<file path="src/rtl/tx_seq_pkg.sv">
// rtl/tx_seq_pkg.sv - shared state encodings, widths and error causes for tx_frame_sequencer
package tx_seq_pkg;

    localparam int SIZE_W = 16;

    typedef enum logic [1:0] {
        S_SIZE0 = 2'd0,
        S_SIZE1 = 2'd1,
        S_DATA  = 2'd2,
        S_DROP  = 2'd3
    } tx_seq_state_t;

    // Error-cause codes, also decoded by the io_module status registers
    localparam logic [2:0] ERR_NONE       = 3'd0;
    localparam logic [2:0] ERR_SIZE_ZERO  = 3'd1;
    localparam logic [2:0] ERR_SIZE_MAX   = 3'd2;
    localparam logic [2:0] ERR_NO_SPACE   = 3'd3;
    localparam logic [2:0] ERR_QUEUE_FULL = 3'd4;
    localparam logic [2:0] ERR_NOT_READY  = 3'd5;
    localparam logic [2:0] ERR_TIMEOUT    = 3'd6;

    function automatic logic [7:0] sat_inc8(input logic [7:0] value);
        return (value == 8'hFF) ? value : value + 8'd1;
    endfunction

endpackage

</file>
<file path="src/rtl/tx_seq_timeout.sv">
// rtl/tx_seq_timeout.sv - inter-byte idle timer for tx_frame_sequencer (built under TX_SEQ_TIMEOUT_EN)
module tx_seq_timeout
    import tx_seq_pkg::*;
#(
    parameter int TIMEOUT_CYCLES = 65535
) (
    input  logic i_clk,
    input  logic i_rst_n,
    input  logic active,
    input  logic strobe,
    output logic expired
);

    localparam logic [SIZE_W-1:0] LIMIT = SIZE_W'(TIMEOUT_CYCLES - 1);

    logic [SIZE_W-1:0] idle_count;

    // Fires on the TIMEOUT_CYCLES-th consecutive idle clock of an open frame
    assign expired = active && !strobe && (idle_count == LIMIT);

    always_ff @(posedge i_clk or negedge i_rst_n) begin
        if (!i_rst_n) begin
            idle_count <= '0;
        end else if (!active || strobe || expired) begin
            idle_count <= '0;
        end else begin
            idle_count <= idle_count + 1'b1;
        end
    end

endmodule

</file>
<file path="src/rtl/tx_frame_sequencer.sv">
// rtl/tx_frame_sequencer.sv - size-prefixed byte stream to transmitter frame sequencer; optional idle abort under TX_SEQ_TIMEOUT_EN
module tx_frame_sequencer
    import tx_seq_pkg::*;
#(
    parameter int MAX_FRAME_SIZE = 1024,
    parameter int MAX_FRAMES     = 16,
    parameter int TIMEOUT_CYCLES = 65535
) (
    input  logic              i_clk,
    input  logic              i_rst_n,
    input  logic              i_en,
    input  logic              i_byte_stb,
    input  logic [7:0]        i_byte,
    input  logic [SIZE_W-1:0] i_tx_free,
    input  logic [7:0]        i_tx_frames_count,
    output logic              o_ready,
    output logic              o_tx_push_write_index,
    output logic              o_tx_pop_write_index,
    output logic [7:0]        o_tx_data,
    output logic              o_tx_data_we,
    output logic              o_tx_push_frame,
    output logic [7:0]        o_err_count,
    output logic [1:0]        o_state
);

    localparam logic [SIZE_W-1:0] MAX_SIZE_V   = SIZE_W'(MAX_FRAME_SIZE);
    localparam logic [SIZE_W-1:0] MAX_FRAMES_V = SIZE_W'(MAX_FRAMES);

    tx_seq_state_t     state, state_nxt;
    logic [SIZE_W-1:0] counter, counter_nxt;
    logic [7:0]        size_lo, size_lo_nxt;
    logic              commit, commit_nxt;
    logic [7:0]        data_nxt;
    logic              we_nxt, push_wi_nxt, pop_wi_nxt, push_frame_nxt;
    logic [2:0]        err_cause;
    logic [SIZE_W-1:0] size_full;
    logic              timeout_hit;

`ifdef TX_SEQ_TIMEOUT_EN
    tx_seq_timeout #(
        .TIMEOUT_CYCLES(TIMEOUT_CYCLES)
    ) u_timeout (
        .i_clk   (i_clk),
        .i_rst_n (i_rst_n),
        .active  (state != S_SIZE0),
        .strobe  (i_byte_stb),
        .expired (timeout_hit)
    );
`else
    assign timeout_hit = 1'b0;
`endif

    assign size_full = {i_byte, size_lo};
    assign o_ready   = i_rst_n && i_en && !commit;
    assign o_state   = state;

    always_comb begin
        state_nxt      = state;
        counter_nxt    = counter;
        size_lo_nxt    = size_lo;
        commit_nxt     = 1'b0;
        data_nxt       = o_tx_data;
        we_nxt         = 1'b0;
        push_wi_nxt    = 1'b0;
        pop_wi_nxt     = 1'b0;
        push_frame_nxt = 1'b0;
        err_cause      = ERR_NONE;

        if (!i_en || timeout_hit) begin
            // Abort: only an open S_DATA frame has written bytes to roll back
            state_nxt  = S_SIZE0;
            pop_wi_nxt = (state == S_DATA);
            if (i_en) begin
                err_cause = ERR_TIMEOUT;
            end
        end else if (commit) begin
            push_frame_nxt = 1'b1;
            state_nxt      = S_SIZE0;
            if (i_byte_stb) begin
                err_cause = ERR_NOT_READY;
            end
        end else if (i_byte_stb) begin
            case (state)
                S_SIZE0: begin
                    size_lo_nxt = i_byte;
                    state_nxt   = S_SIZE1;
                end
                S_SIZE1: begin
                    counter_nxt = size_full;
                    if (size_full == '0) begin
                        err_cause = ERR_SIZE_ZERO;
                        state_nxt = S_SIZE0;
                    end else if (size_full > MAX_SIZE_V) begin
                        err_cause = ERR_SIZE_MAX;
                        state_nxt = S_DROP;
                    end else if (size_full > i_tx_free) begin
                        err_cause = ERR_NO_SPACE;
                        state_nxt = S_DROP;
                    end else if ({8'd0, i_tx_frames_count} >= MAX_FRAMES_V) begin
                        err_cause = ERR_QUEUE_FULL;
                        state_nxt = S_DROP;
                    end else begin
                        push_wi_nxt = 1'b1;
                        state_nxt   = S_DATA;
                    end
                end
                S_DATA: begin
                    data_nxt    = i_byte;
                    we_nxt      = 1'b1;
                    counter_nxt = counter - 1'b1;
                    commit_nxt  = (counter == SIZE_W'(1));
                end
                S_DROP: begin
                    counter_nxt = counter - 1'b1;
                    if (counter == SIZE_W'(1)) begin
                        state_nxt = S_SIZE0;
                    end
                end
                default: state_nxt = S_SIZE0;
            endcase
        end
    end

    always_ff @(posedge i_clk or negedge i_rst_n) begin
        if (!i_rst_n) begin
            state                 <= S_SIZE0;
            counter               <= '0;
            size_lo               <= '0;
            commit                <= 1'b0;
            o_tx_data             <= '0;
            o_tx_data_we          <= 1'b0;
            o_tx_push_write_index <= 1'b0;
            o_tx_pop_write_index  <= 1'b0;
            o_tx_push_frame       <= 1'b0;
            o_err_count           <= '0;
        end else begin
            state                 <= state_nxt;
            counter               <= counter_nxt;
            size_lo               <= size_lo_nxt;
            commit                <= commit_nxt;
            o_tx_data             <= data_nxt;
            o_tx_data_we          <= we_nxt;
            o_tx_push_write_index <= push_wi_nxt;
            o_tx_pop_write_index  <= pop_wi_nxt;
            o_tx_push_frame       <= push_frame_nxt;
            if (err_cause != ERR_NONE) begin
                o_err_count <= sat_inc8(o_err_count);
            end
        end
    end

endmodule

</file>
<file path="config.mk">
export PLATFORM = asap7
export DESIGN_NAME = tx_frame_sequencer
export DESIGN_NICKNAME = d
export VERILOG_FILES = /design/src/rtl/tx_seq_pkg.sv /design/src/rtl/tx_seq_timeout.sv /design/src/rtl/tx_frame_sequencer.sv
export SDC_FILE = /design/constraint.sdc
export NUM_CORES = 1
export LEC_CHECK = 0
export ABC_AREA = 0
export BUFFER_PORTS_ARGS = -buffer_cell BUFx2_ASAP7_75t_R
export CORE_UTILIZATION = 40
export CORNER = BC
export DETAILED_ROUTE_END_ITERATION = 16
export PLACE_DENSITY = 0.62
export SKIP_LAST_GASP = 1
export SYNTH_ARGS = -nofsm -noshare
export SYNTH_HDL_FRONTEND = slang
export SYNTH_HIERARCHICAL = 1
export SYNTH_MINIMUM_KEEP_SIZE = 0
export SYNTH_SLANG_ARGS = --single-unit
</file>
<file path="constraint.sdc">
# times in ps, capacitances in fF
create_clock -name i_clk -period 530 [get_ports i_clk]
set_input_delay 53 -clock i_clk [delete_from_list [all_inputs] [get_ports i_clk]]
set_output_delay 53 -clock i_clk [all_outputs]
set_load 3 [all_outputs]
</file>
* After elaboration in Yosys (flattened, before gate mapping) *
Index checks and enable logic that the tools add are counted.
W data, S select, Z words.

cells by class
  magnitude comparators = 3
  multiplexer cells = 38
  equal/unequal tests = 8
  reduce and logical (&&, ||, !) cells = 13
  bitwise gates (word level) = 2
  $add $sub $neg = 2

operators with widths
  cell                     count
  $pmux W16 S2             1
  $mux W3                  9
  $mux W1                  22
  $eq A16 B1 Y1 const B    1
  $gt A16 B11 Y1 const B   1
  $gt A16 B16 Y1           1
  $logic_not A16 Y1        1
  $sub A16 B1 Y16 const B  1
  $reduce_and A4 Y1        3
  $mux W2                  5
  $add A8 B1 Y8 const B    1
  $eq A8 B8 Y1 const B     1
  $ge A8 B5 Y1 const B     1
  $pmux W2 S3              1
  $ne A5 B1 Y1 const B     1
  $eq A2 B2 Y1 const B     2
  $ne A4 B4 Y1 const B     1
  $ne A3 B1 Y1 const B     1
  $reduce_and A3 Y1        1
  $reduce_bool A3 Y1       1
  $eq A2 B1 Y1 const B     1
  $logic_and A1 B1 Y1      2
  $logic_not A2 Y1         1
  $not A1 Y1               2
  4 further kinds          4

storage, ports and cells
  output and inout bits = 23
  bits of input ports = 36
  register bits after elaboration = 47

* Longest topological paths before layout *
Gate-level depths: netlist of the first run.

  depth in word-level cells = 11
  gate-level depth with buffers = 10
  gate-level depth less buffers = 9

* Worst setup path before layout of the first run *
No wires, ideal clock.

  path kind = flip-flop to flip-flop
  start point = register size_lo[5]
  end point = register o_err_count[3]
  buffers on the path = 0
  cell stages (with the launch flop) = 10
  library setup time = 15.4 ps
  data arrival time = 244.8 ps
  period minus slack after synthesis = 260.2 ps
  setup slack = 269.8 ps
  cell sequence = DFFASRHQNx1 -> XOR2x2 -> AND5x2 -> AND5x1 -> NAND2x1 -> OA31x2 -> OR2x6 -> AOI22x1 -> OR5x1 -> XNOR2x1

on the way
  longest elaborated chain between the ends = 10
  elaborated cells on any way between the ends = 12
  classes of those cells = order compare: 2; mux: 7; reduce/logical: 3

RTL lines
  what                                  RTL line                   text
  from (decl)                           tx_frame_sequencer.sv:31   logic [7:0] size_lo, size_lo_nxt;
  from (signal assigned)                tx_frame_sequencer.sv:139  size_lo <= size_lo_nxt;
  $gt A16 B16 Y1                        tx_frame_sequencer.sv:96   end else if (size_full > i_tx_free) begin
  $mux W3                               tx_frame_sequencer.sv:96
  $mux W3                               tx_frame_sequencer.sv:93   end else if (size_full > MAX_SIZE_V) begin
  $mux W3 *                             tx_frame_sequencer.sv:90   if (size_full == '0) begin
  $mux W3 *                             tx_frame_sequencer.sv:83   case (state)
  $mux W3 *                             tx_frame_sequencer.sv:82   end else if (i_byte_stb) begin
  $mux W3 *                             tx_frame_sequencer.sv:76   end else if (commit) begin
  $mux W3 *                             tx_frame_sequencer.sv:69   if (!i_en || timeout_hit) begin
  $reduce_bool A3 Y1 *                  tx_frame_sequencer.sv:146  if (err_cause != ERR_NONE) begin
  $reduce_and A2 Y1 (no source line) *  n/a
  to (signal assigned)                  tx_frame_sequencer.sv:147  o_err_count <= sat_inc8(o_err_count);
  to (decl)                             tx_frame_sequencer.sv:22   output logic [7:0] o_err_count,

Mark *: on every way between the ends. The rest lies on a longest branch, timed or not.
A chain may end at the register's enable or synchronous reset.

* Worst setup path after layout of the first run *
  start point = register state[0] (netlist: o_state[0])
  end point = register o_err_count[3]

on the way
  longest elaborated chain between the ends = 7

RTL lines
  what                                RTL line                   text
  from (decl)                         tx_frame_sequencer.sv:29   tx_seq_state_t state, state_nxt;
  from (signal assigned)              tx_frame_sequencer.sv:137  state <= state_nxt;
  $eq A2 B1 Y1                        tx_frame_sequencer.sv:83
  $mux W3                             tx_frame_sequencer.sv:83
  $mux W3                             tx_frame_sequencer.sv:82
  $mux W3                             tx_frame_sequencer.sv:76
  $mux W3                             tx_frame_sequencer.sv:69
  $reduce_bool A3 Y1                  tx_frame_sequencer.sv:146
  $reduce_and A2 Y1 (no source line)  n/a

No other way between the ends.

==> flow_metrics.py, run 1 <==
metrics = {
    "clock_network": {
        "cts_tree": "built",
        "clock-root-buffer": "BUFx2",
        "path_clk_slew_ps": 39,
        "cts.repair.resized": 0,
        "cts_hold_buf": 0,
        "clock_latency_ps": 46,
        "postCtsSetupBuffers": 0,
        "cts_max_level": 2,
        "clock_path_buffers": 2,
        "cts.sinks": 47,
        "cts_made_buffers": 5,
    },
    "floorplan": {
        "io-pin-count": 59,
        "initial_utilization_pct": 40.5,
        "coreArea_um2": 111,
        "die-area_um2": 159,
        "rows": 39,
        "chipWidth_um": 12.6,
        "die_h_um": 12.6,
    },
    "layout": {
        "drive_gt1_share_pct": 26.8,
        "areaGrowthSynthToFinish_pct": 16.4,
        "fin_nets": 457,
        "stdcell_count": 500,
        "antennaDiodeCount": 0,
    },
    "worst_setup_path": {
        "critPathLaunchType": "flop",
        "critPathKind": "reg2reg",
        "worstRegToRegCells": 8,
        "cp_max_fo": 22,
        "endpoint_kind": "flop",
        "worstPathArrival_ps": 340,
        "cp.required_ps": 561,
    },
    "run": {
        "cap_viol_max_count": 0,
    },
    "yosys": {
        "yosysTopAreaCellShare_pct": 39.5,
        "synth_area_leaders": "DFFASRHQNx1 39%, AO21x1 8.7%, NOR2x1 4.8%, INVx1 4.7%, AND3x1 4.5%",
        "syn-cell-area_um2": 45.1,
        "yosysSeqAreaShare_pct": 39.5,
        "yosys_warnings": 32,
        "synth_top_flop_cell": "DFFASRHQNx1",
        "yosys.area.top_type": "DFFASRHQNx1",
        "yosysMostFrequentCell": "INVx1",
        "avgSynthCellArea_um2": 0.136,
        "syn_inst": 332,
        "synth_cell_types": 39,
        "synth_common_cells": "48 x INVx1, 47 x DFFASRHQNx1, 45 x AO21x1, 25 x NOR2x1, 23 x AND3x1",
        "ys_ff_latch": 47,
        "synthArstFlopShare_pct": 100,
    },
    "placement": {
        "hpwlAfterDp_um": 670,
        "placedCellCount": 492,
        "portBuffers": 54,
        "gp_congestion": 0.545,
    },
    "timing": {
        "holdWs_ps": 21.8,
        "rsz0062_at_grt": "no",
        "layout_min_cycle_time_ps": 310,
        "hold_viol": 0,
        "final-setup-viol-count": 0,
        "fin_crit_sh_pct": 58.4,
        "fmaxAchievable_mhz": 3230,
        "tns_ps": 0,
        "skew_ps": 6.88,
        "drv_slew": 0,
        "max_slew_margin_pct": 49.9,
        "tightest_slew_ps": 160,
    },
    "detailed_routing": {
        "vias": 3321,
        "avgViaCountPerCell": 6.64,
        "first_pass_iters": 4,
        "drc": 0,
        "ant_nets": 0,
        "wire_per_inst_um": 1.81,
        "totalWireLength_um": 903,
        "drtIter0Drc": 73,
    },
    "power_and_ir_drop": {
        "ir_drop_v": 0.00424,
        "p_per_area_nw_per_um2": 9280,
        "p_clk_share_pct": 14.0,
        "sequentialPowerShare_pct": 46.8,
        "p_int_mw": 0.292,
        "netSwitchingPower_mw": 0.195,
        "p_leak_nw": 25.4,
        "switching_share_pct": 40.1,
        "power_frac_comb_pct": 39.2,
    },
    "global_route": {
        "track_usage_pct": 6.95,
        "grt-ovfl-total": 0,
        "first_global_vias": 3080,
        "grt_pass1_wl_mm": 1.46,
        "grt_start_max_net_pins": 49,
    },
    "worst_hold_path": {
        "hp-class": "in2reg",
        "whs_path_depth": 2,
    },
    "status": {
        "outcome": "completed",
    },
}
-- power groups by stage --
stage | Sequential [mW] | Clock (mW) | Combinational [mW]
4_1_cts | 0.228 | 0.0695 | 0.192
3_3_place_gp | 0.231 | 0 | 0.190
6_report | 0.228 | 0.0683 | 0.191
5_1_grt | 0.232 | 0.0737 | 0.201
2_1_floorplan | 0.219 | 0 | 0.161
3_5_place_dp | 0.232 | 0 | 0.192
-- sequential cells by signal (all words and copies together), names as in the netlist --
register and flops:
o_tx_data_we 1, size_lo 8, o_tx_data 8, counter 16, o_tx_push_write_index 1, o_err_count 8, o_tx_pop_write_index 1, commit 1
o_state 2, o_tx_push_frame 1
-- cell usage in the layout (no fill, tap or decap), types with 3 or more instances in the layout --
| master | n |
|---|---|
| BUFx2 | 59 |
| INVx1 | 48 |
| DFFASRHQNx1 | 47 |
| TIEHIx1 | 47 |
| AO21x1 | 45 |
| NOR2x1 | 25 |
| AND3x1 | 23 |
| OA21x2 | 11 |
| OAI21x1 | 9 |
| AND2x2 | 8 |
| XNOR2x1 | 8 |
| NAND2x1 | 8 |
| AND4x1 | 7 |
| OA211x2 | 7 |
| OR3x1 | 6 |
| XOR2x2 | 6 |
| XNOR2x2 | 5 |
| AOI22x1 | 5 |
| AOI21x1 | 5 |
| AO32x1 | 5 |
| MAJx2 | 3 |
| OR2x2 | 3 |
| AOI211x1 | 3 |
| OAI22x1 | 3 |
| AND5x1 | 3 |
| AO22x1 | 3 |
| OR4x2 | 3 |
-- logic make-up after synthesis --
logic type	Yosys count	share of synthesized area, %
AOI/OAI and AO/OA	98	23.4
and+or+nand+nor	97	20.8
buffers and inverters	66	7.95
DFF	47	39.5
xor gates and xnor gates	20	7.40
adders and majority gates	3	0.873
other	1	0.0970
-- worst max-delay path, cell delays in order (launching register included) --
cell         delay (ps)
DFFASRHQNx1          67
INVx1                45
AND2x2               46
AND5x1               36
AO21x1               12
AO21x1               12
AOI22x1              21
OR5x1                41
XNOR2x1              10
-- layer usage --
layer / up-vias / global-route usage [%] / routed length, um
M7: - / 0 / 0
M6: 0 / 0 / 0
M5: 0 / 1.91 / 25
M4: 33 / 1.92 / 73
M3: 171 / 14.6 / 463
M2: 1860 / 15.4 / 341
M1: 1257 / - / -
-- path summary, 6_finish.rpt --
path / startpoint / to / slack, ps
setup reg to reg: o_state[0]$_DFFE_PN0P_ / o_err_count[3]$_DFFE_PN0P_ / 220
hold reg to reg: counter[6]$_DFFE_PN0P_ / counter[6]$_DFFE_PN0P_ / 40
max in group asynchronous: i_rst_n / size_lo[5]$_DFFE_PN0P_ / 460
min in group asynchronous: i_rst_n / o_err_count[3]$_DFFE_PN0P_ / 33
setup / recovery: o_state[0]$_DFFE_PN0P_ / o_err_count[3]$_DFFE_PN0P_ / 220
hold / removal: i_byte[7] / size_lo[7]$_DFFE_PN0P_ / 22
-- layout make-up --
type / instances / area, um2
Tie cell: 47 / 2.06
Multi-Input combinational cell: 218 / 23.7
Fill cell: 620 / 58.9
Sequential cell: 47 / 17.8
Clock inverter: 3 / 0.292
Timing Repair Buffer: 54 / 3.94
Clock buffer: 5 / 0.365
Inverter: 48 / 2.10
Tap cell: 78 / 2.27
-- per-stage QoR --
step                      setup slack [ps]  area (um2)  power, mW  utilization (%)
after CTS                              223        52.5      0.490             47.1
after floorplan                        270        47.1      0.380                -
after global placement                 234        51.8      0.421             46.5
after detailed placement               231        51.8      0.423             46.5
after global routing                   209        52.5      0.506             47.1
final                                  220        52.5      0.487             47.1
(Power assumes the default switching activity.)
==> inputs of run 2 (changes only) <==
Clock period 530 ps to 321 ps, I/O delays scaled along.
==> flow_metrics.py, run 2 (synthesis gave the netlist of run 1 again) <==
metrics = {
    "status": {
        "outcome": "completed",
    },
    "layout": {
        "stdcell_count": 505,
        "n_fill_cell": 647,
        "largest_reg_flops": 16,
        "seq_area_um2": 17.8,
        "fin_nets": 462,
        "top_register": "counter",
        "drive_gt1_share_pct": 27.6,
        "multiInputGateArea_um2": 23.7,
        "antennaDiodeCount": 0,
        "areaGrowthSynthToFinish_pct": 17.6,
        "final_common_cell": "BUFx2",
        "layout_common_cells": "59 x BUFx2, 48 x INVx1, 47 x DFFASRHQNx1, 47 x TIEHIx1, 45 x AO21x1",
    },
    "worst_hold_path": {
        "holdCritStartpoint": "i_byte[7]",
        "whs_path_depth": 2,
        "hp-class": "in2reg",
        "holdPathEnd": "o_tx_data[7]$_DFFE_PN0P_",
    },
    "worst_setup_path": {
        "critPathLaunchType": "flop",
        "critPathKind": "reg2reg",
        "r2r_start": "size_lo[6]$_DFFE_PN0P_",
        "cp.required_ps": 351,
        "reg2reg_slack_ps": 35,
        "cp_max_fo": 8,
        "endpoint_kind": "flop",
        "worstPathArrival_ps": 315,
        "worstRegToRegCells": 9,
        "rr_endpoint": "o_err_count[3]$_DFFE_PN0P_",
    },
    "run": {
        "cap_viol_max_count": 0,
    },
    "timing": {
        "tns_ps": 0,
        "rsz0062_at_grt": "no",
        "holdWs_ps": 4.35,
        "skew_ps": 4.45,
        "fin_crit_sh_pct": 89.0,
        "final-setup-viol-count": 0,
        "drv_slew": 0,
        "hold_viol": 0,
        "fmaxAchievable_mhz": 3500,
        "layout_min_cycle_time_ps": 286,
        "max_slew_margin_pct": 62.8,
        "tightest_slew_ps": 119,
    },
    "floorplan": {
        "chipWidth_um": 12.6,
        "rows": 39,
        "io-pin-count": 59,
        "initial_utilization_pct": 40.5,
        "die_h_um": 12.6,
        "coreArea_um2": 111,
        "die-area_um2": 159,
    },
    "detailed_routing": {
        "m2_length_um": 364,
        "vias": 3279,
        "ant_nets": 0,
        "drtIter0Drc": 65,
        "wire_per_inst_um": 1.80,
        "top_layer": "M5",
        "totalWireLength_um": 910,
        "avgViaCountPerCell": 6.49,
        "m4_length_um": 63,
        "wl_m3_um": 456,
        "drc": 0,
        "first_pass_iters": 3,
    },
    "clock_network": {
        "cts_tree": "built",
        "cts_max_level": 2,
        "cts_hold_buf": 0,
        "cts_made_buffers": 5,
        "postCtsSetupBuffers": 0,
        "clock_latency_ps": 43,
        "path_clk_slew_ps": 34,
        "cts.repair.resized": 0,
        "clock_path_buffers": 2,
        "clock-root-buffer": "BUFx2",
        "cts.sinks": 47,
    },
    "global_route": {
        "grt_start_max_net_pins": 48,
        "track_usage_pct": 7.00,
        "first_global_vias": 3053,
        "grt-ovfl-total": 0,
        "grt_pass1_wl_mm": 1.47,
    },
    "power_and_ir_drop": {
        "p_per_area_nw_per_um2": 15500,
        "ir_drop_v": 0.00629,
        "p_leak_nw": 25.9,
    },
    "placement": {
        "portBuffers": 54,
        "gp_congestion": 0.535,
        "hpwlAfterDp_um": 679,
        "placedCellCount": 497,
    },
}
[run 2: how the worst max path moves through the flow]
stage / startpoint / end / slack (ps) / cells past startpoint
6_report: size_lo[6]$_DFFE_PN0P_ / o_err_count[3]$_DFFE_PN0P_ / 35 / 9
5_1_grt: size_lo[6]$_DFFE_PN0P_ / o_err_count[3]$_DFFE_PN0P_ / 27 / 9
4_1_cts: size_lo[6]$_DFFE_PN0P_ / o_err_count[3]$_DFFE_PN0P_ / 34 / 9
3_5_place_dp: size_lo[6]$_DFFE_PN0P_ / o_err_count[3]$_DFFE_PN0P_ / 41 / 9
3_3_place_gp: size_lo[6]$_DFFE_PN0P_ / o_err_count[3]$_DFFE_PN0P_ / 44 / 9
2_1_floorplan: size_lo[5]$_DFFE_PN0P_ / o_err_count[3]$_DFFE_PN0P_ / 61 / 9
[run 2: metal layers]
layer / up-vias / track usage [%]
M7: - / 0
M6: 0 / 0
M5: 0 / 1.68
M4: 32 / 2.12
M3: 136 / 14.0
M2: 1844 / 16.4
M1: 1267 / -
[run 2: area by class of cell]
class | count | share of cell area (%)
clock buffers | 6 | 1.13
clock inverters | 2 | 0.330
inverters | 48 | 3.96
multi-input cells | 218 | 44.6
flip-flops and latches | 47 | 33.6
well taps | 78 | 4.29
tie cells | 47 | 3.87
repair buffers | 59 | 8.24
[run 2: critical path, cell delays in order, from the launching register on]
cell	delay [ps]
DFFASRHQNx1	70
XOR2x1	24
AND5x2	31
AND5x1	28
NAND2x1	6
OA31x2	21
OR2x6	21
AOI22x1	25
OR5x1	28
XNOR2x1	16
[run 2: through the flow]
step           power (mW)  area, um2  utilization [%]  worst slack, ps
2_1_floorplan       0.627       47.1                -             60.8
4_1_cts             0.825       53.1             47.6             34.5
3_5_place_dp        0.702       52.3             46.9             41.0
6_report            0.820       53.1             47.6             35.2
3_3_place_gp        0.699       52.3             46.9             44.0
5_1_grt             0.852       53.1             47.6             27.1
[run 2: power breakdown]
part           leakage (nW)  internal, mW  total (mW)  switching [mW]
logic                  19.9         0.164       0.320           0.156
registers              5.40         0.290       0.375          0.0847
clock network         0.576        0.0471       0.125          0.0783
total                  25.9         0.501       0.820           0.319
